File: src/rtl/adder_pkg.sv
// Shared definitions for the chunked serial adder/subtractor.
// Holds the controller state encoding and the default operand/chunk widths.
package adder_pkg;

  localparam int unsigned DEFAULT_WIDTH = 8;
  localparam int unsigned DEFAULT_CHUNK = 2;

  typedef enum logic [1:0] {
    IDLE = 2'd0,
    CALC = 2'd1,
    DONE = 2'd2
  } state_t;

endpackage

File: src/rtl/adder_chunk.sv
// Combinational CHUNK-bit adder slice used once per cycle by adder_chunked.
// Ports:
//   a, b     : CHUNK-bit operand slices
//   cin      : carry into bit 0 of the slice
//   s        : CHUNK-bit sum of the slice
//   cout     : carry out of the slice's top bit
//   c_msb_in : carry into the slice's top bit (for signed overflow)
module adder_chunk #(
  parameter int unsigned CHUNK = 2
) (
  input  logic [CHUNK-1:0] a,
  input  logic [CHUNK-1:0] b,
  input  logic             cin,
  output logic [CHUNK-1:0] s,
  output logic             cout,
  output logic             c_msb_in
);

  logic [CHUNK:0]   full_c;
  logic [CHUNK-1:0] low_c;

  // Full slice sum; the extra bit is the carry out.
  assign full_c = (CHUNK+1)'(a) + (CHUNK+1)'(b) + (CHUNK+1)'(cin);

  // Sum of all bits below the top one; its top bit is the carry into the MSB.
  assign low_c = CHUNK'(a[CHUNK-2:0]) + CHUNK'(b[CHUNK-2:0]) + CHUNK'(cin);

  assign s        = full_c[CHUNK-1:0];
  assign cout     = full_c[CHUNK];
  assign c_msb_in = low_c[CHUNK-1];

endmodule

File: src/rtl/adder_chunked.sv
// Multi-cycle adder/subtractor that processes CHUNK bits per clock.
// Operands are accepted in IDLE, added LSB chunk first over N = WIDTH/CHUNK
// cycles in CALC, and the result is held in DONE until the consumer takes it.
// Ports:
//   clk, rst_n          : clock, asynchronous active-low reset
//   in_valid, in_ready  : operand handshake (ready only in IDLE)
//   a, b, sub           : operands; sub=1 computes a-b
//   out_valid, out_ready: result handshake (valid only in DONE)
//   sum                 : result modulo 2^WIDTH
//   carry_out           : unsigned carry (for sub, 1 = no borrow)
//   overflow            : two's-complement signed overflow
module adder_chunked
  import adder_pkg::*;
#(
  parameter int unsigned WIDTH = DEFAULT_WIDTH,
  parameter int unsigned CHUNK = DEFAULT_CHUNK
) (
  input  logic             clk,
  input  logic             rst_n,
  input  logic             in_valid,
  output logic             in_ready,
  input  logic [WIDTH-1:0] a,
  input  logic [WIDTH-1:0] b,
  input  logic             sub,
  output logic             out_valid,
  input  logic             out_ready,
  output logic [WIDTH-1:0] sum,
  output logic             carry_out,
  output logic             overflow
);

  localparam int unsigned   N    = WIDTH / CHUNK;
  localparam int unsigned   CW   = (N > 1) ? $clog2(N) : 1;
  localparam logic [CW-1:0] LAST = CW'(N - 1);

  if (CHUNK < 2 || (WIDTH % CHUNK) != 0) begin : g_bad_params
    $error("adder_chunked: WIDTH must be a multiple of CHUNK and CHUNK >= 2");
  end

  state_t           state;
  logic [WIDTH-1:0] a_r;
  logic [WIDTH-1:0] b_r;
  logic [WIDTH-1:0] res_r;
  logic             carry;
  logic [CW-1:0]    k;

  logic [CHUNK-1:0]       s_c;
  logic                   cout_c;
  logic                   c_msb_c;
  logic [WIDTH+CHUNK-1:0] res_shift_c;

  // Operand registers shift right each CALC cycle, so the active chunk is
  // always in the low bits; result chunks enter from the top.
  adder_chunk #(
    .CHUNK(CHUNK)
  ) u_chunk (
    .a        (a_r[CHUNK-1:0]),
    .b        (b_r[CHUNK-1:0]),
    .cin      (carry),
    .s        (s_c),
    .cout     (cout_c),
    .c_msb_in (c_msb_c)
  );

  assign res_shift_c = {s_c, res_r};

  // Controller, datapath and registered outputs.
  always_ff @(posedge clk or negedge rst_n) begin
    if (!rst_n) begin
      state     <= IDLE;
      a_r       <= '0;
      b_r       <= '0;
      res_r     <= '0;
      carry     <= 1'b0;
      k         <= '0;
      in_ready  <= 1'b1;
      out_valid <= 1'b0;
      sum       <= '0;
      carry_out <= 1'b0;
      overflow  <= 1'b0;
    end else begin
      case (state)
        IDLE: begin
          if (in_valid) begin
            a_r      <= a;
            // a - b = a + ~b + 1: invert b and seed the carry with sub.
            b_r      <= sub ? ~b : b;
            carry    <= sub;
            k        <= '0;
            in_ready <= 1'b0;
            state    <= CALC;
          end
        end
        CALC: begin
          a_r   <= a_r >> CHUNK;
          b_r   <= b_r >> CHUNK;
          res_r <= res_shift_c[WIDTH+CHUNK-1:CHUNK];
          carry <= cout_c;
          if (k == LAST) begin
            k         <= '0;
            state     <= DONE;
            out_valid <= 1'b1;
            sum       <= res_shift_c[WIDTH+CHUNK-1:CHUNK];
            carry_out <= cout_c;
            overflow  <= c_msb_c ^ cout_c;
          end else begin
            k <= k + CW'(1);
          end
        end
        DONE: begin
          if (out_ready) begin
            out_valid <= 1'b0;
            in_ready  <= 1'b1;
            state     <= IDLE;
          end
        end
        default: begin
          state     <= IDLE;
          in_ready  <= 1'b1;
          out_valid <= 1'b0;
        end
      endcase
    end
  end

endmodule
File: config.mk
export PLATFORM = asap7
export DESIGN_NAME = adder_chunked
export DESIGN_NICKNAME = d
export VERILOG_FILES = /design/src/rtl/adder_pkg.sv /design/src/rtl/adder_chunk.sv /design/src/rtl/adder_chunked.sv
export SDC_FILE = /design/constraint.sdc
export NUM_CORES = 1
export LEC_CHECK = 0
export ABC_AREA = 0
export BUFFER_PORTS_ARGS = -buffer_cell BUFx2_ASAP7_75t_R
export CAP_MARGIN = 20
export CORE_MARGIN = 1
export CORE_UTILIZATION = 45
export CORNER = TC
export DETAILED_ROUTE_END_ITERATION = 12
export GPL_ROUTABILITY_DRIVEN = 0
export GPL_TIMING_DRIVEN = 1
export HOLD_SLACK_MARGIN = 10.0
export PLACE_DENSITY = 0.71
export SYNTH_ARGS = -nofsm -noshare
export SYNTH_HDL_FRONTEND = slang
export SYNTH_HIERARCHICAL = 1
export SYNTH_MINIMUM_KEEP_SIZE = 0
export SYNTH_SLANG_ARGS = --single-unit
File: constraint.sdc
# times in ps, capacitances in fF
create_clock -name clk -period 440 [get_ports clk]
set_clock_uncertainty 10 [all_clocks]
set_input_delay 44 -clock clk [delete_from_list [all_inputs] [get_ports clk]]
set_output_delay 44 -clock clk [all_outputs]
set_load 2 [all_outputs]
==> impl_metrics.toml <==
[cells_and_area]
register_area_um2 = 14.78
most-common-layout-cells = "BUFx2 (41), DFFASRHQNx1 (39), TIEHIx1 (39), INVx1 (37), AOI21x1 (16)"
final_cells = 318
layout-drive-gt1-share_pct = 34.23
layout.cells.most_common = "BUFx2"
insertedDiodeCount = 0
final_net_count = 282
postLayoutCellArea_um2 = 34.77
fillCellCount = 363
area_delta_synth_final_pct = 19.61
multi_input_combinational_cell_area_um2 = 11.11

[logic_synthesis]
synthDistinctLibCells = 30
syn_avg_cell_area_um2 = 0.1546
synthTopCellsByArea = "DFFASRHQNx1 (51%), AOI21x1 (6.4%), INVx1 (5.6%), XNOR2x2 (3.9%), OA222x2 (3.6%)"
syn_area_um2 = 29.07
yosys_register_bits = 39
synth_sequential_area_ratio_pct = 50.85
yosysTopAreaCellShare_pct = 50.85
synth_largest_area_cell = "DFFASRHQNx1"
synthesis_warnings = 33
postSynthCellCount = 188

[floorplanning]
placement_rows = 29
die_width_um = 10.04
die_h_um = 10.04
floorplan.die_area_um2 = 100.7
coreArea_um2 = 62.58
floorplan.initialDensity_pct = 46.46
top_level_ports = 33

[worst_setup_path]
critical_path_required_ps = 467
critical_path.max_fanout = 17
worst-setup-path-type = "reg2reg"
setup.worst_path.end_class = "flop"
worst-endpoint-arrival_ps = 354
cp-start-kind = "flop"

[place]
place_area_um2 = 33.77
placed_cells_incl_taps = 307
half_perimeter_wire_length_of_the_detailed_placement_result_um = 353.3
port_buffers = 32

[sta]
maxSlewHeadroom_pct = 45.99
period_minus_ws_final_ps = 326.6
grt_setup_unrepaired = "false"
report.final.setup_viol = 0
final-hold-violation-count = 0
maxClockFrequency_mhz = 3062
final_cycle_share_pct = 74.23
timing_max_transition_violations_final = 0
finalSetupTns_ps = 0
slew_at_the_pin_closest_to_its_max_slew_limit_ps = 172.8

[clocking]
cts-htree-levels = 2
clock_tree_from_tritoncts = "done"
clock_sink_count = 39
cts_buffers = 5
clock_pin_transition_on_the_worst_setup_and_hold_timing_paths_ps = 34
clock_latency_ps = 53
clk_path_buf_depth = 2
post_cts.resized_instances = 0
clock_tree.root_cell = "BUFx2"

[drt]
route.vias.total = 1864
detail-route-antenna-nets = 0
drt-vias-per-instance = 5.862
detailed_router_s_first_iteration_violation_count = 32
wirelength_um = 483
drc_errors = 0
drt_pass1_iterations = 2
wl_per_cell_um = 1.519

[global_route]
grt.total_usage_pct = 6.218
grt_start_max_net_pins = 40
wire_length_of_the_first_global_routing_pass_um = 800
vias_in_the_first_global_route = 1742
globalRouteOverflowTotal = 0

[hold_path]
min-delay-path-class = "in2async"

[power_and_ir_drop]
power_density_mw_per_mm2 = 16090
ir_drop_uv = 3525
p_leak_nw = 20.21
power_w = 0.0005596

[run]
max_cap_violations = 0

[status]
outcome = "completed"
cell usage after synthesis:
| cell type | number |
|---|---|
| INVx3 | 4 |
| OR3x1 | 7 |
| TIEHIx1 | 1 |
| OR2x2 | 4 |
| OAI22x1 | 1 |
| AO221x1 | 1 |
| NOR2x1 | 2 |
| BUFx12f | 1 |
| NAND2x1 | 3 |
| BUFx2 | 2 |
| OA222x2 | 6 |
| FAx1 | 2 |
| AND3x1 | 7 |
| XNOR2x2 | 7 |
| AO21x1 | 6 |
| AO22x1 | 6 |
| INVx8 | 1 |
| OA21x2 | 6 |
| INVx1 | 37 |
| AOI21x1 | 16 |
| OAI21x1 | 1 |
| AO32x1 | 1 |
| AND2x2 | 9 |
| BUFx6f | 1 |
| BUFx3 | 6 |
| XOR2x2 | 2 |
| AOI22x1 | 2 |
| DFFASRHQNx1 | 39 |
| OR4x1 | 1 |
| OA211x2 | 6 |
final cells by class:
type                    instances  area share [%]
flip-flops and latches         39           42.52
clock buffers                   8           2.264
repair buffers                 36           7.589
tie cells                      39           4.906
well taps                      58           4.864
inverters                      42           5.912
multi-input cells              96           31.95
cell families (layout without fill, tap and decap cells):
group	after synthesis	count (layout)	synth area share [%]
AOI/OAI and AO/OA	52	52	21.87
buffers and inverters	52	86	10.78
DFF	39	39	50.85
and+or+nand+nor	33	33	9.980
xor gates and xnor gates	9	9	4.965
adders and majority gates	2	2	1.404
other	1	39	0.1505
worst paths after layout:
kind	start	endpoint	slack, ps	cells past startpoint
setup / recovery	state[0]	sum[7]	113	4
hold / removal	rst_n	sum[0]	9	1
setup reg to reg	state[0]	sum[7]	113	4
hold reg to reg	b_r[7]	b_r[7]	44	1
max in group asynchronous	rst_n	in_ready	335	1
min in group clk	a[6]	a_r[6]	14	3
layer usage:
layer | GRT usage [%] | vias up | wire length [µm]
M4 | 3.184 | 16 | 55
M7 | 0 | - | 0
M2 | 13.39 | 1034 | 183
M3 | 12.16 | 100 | 231
M1 | - | 714 | -
M5 | 1.745 | 0 | 11
M6 | 0 | 0 | 0
registers in the layout, indices dropped and copies added, names as in the netlist, 2 cells and up:
name / count
sum: 8
a_r: 8
k: 2
b_r: 8
res_r: 6
state: 2
critical path: stages, from the launching register on:
cell	delay [ps]
DFFASRHQNx1	127
INVx8	27
AND2x2	41
AND3x1	66
OA21x2	37
stage by stage:
step	util [%]	hold slack (ps)	worst slack, ps
CTS	55.57	10.80	115.5
global placement	53.96	45.76	126.3
global route	55.57	10.08	103.1
finish	55.57	8.769	113.4
detailed placement	53.96	46.66	121.5
floorplan	-	7.332	176.8
repair_timing:
item	CTS	global route
setup buffers	0	0
hold buffers	3	0
endpoints found under the hold margin	4	0
report_power, final:
group	internal, W	switching, W
sequential	0.000175	0.0000424
clock	0.0000289	0.0000332
combinational	0.000137	0.000143
Note: power is estimated with default switching activity, not from simulation.
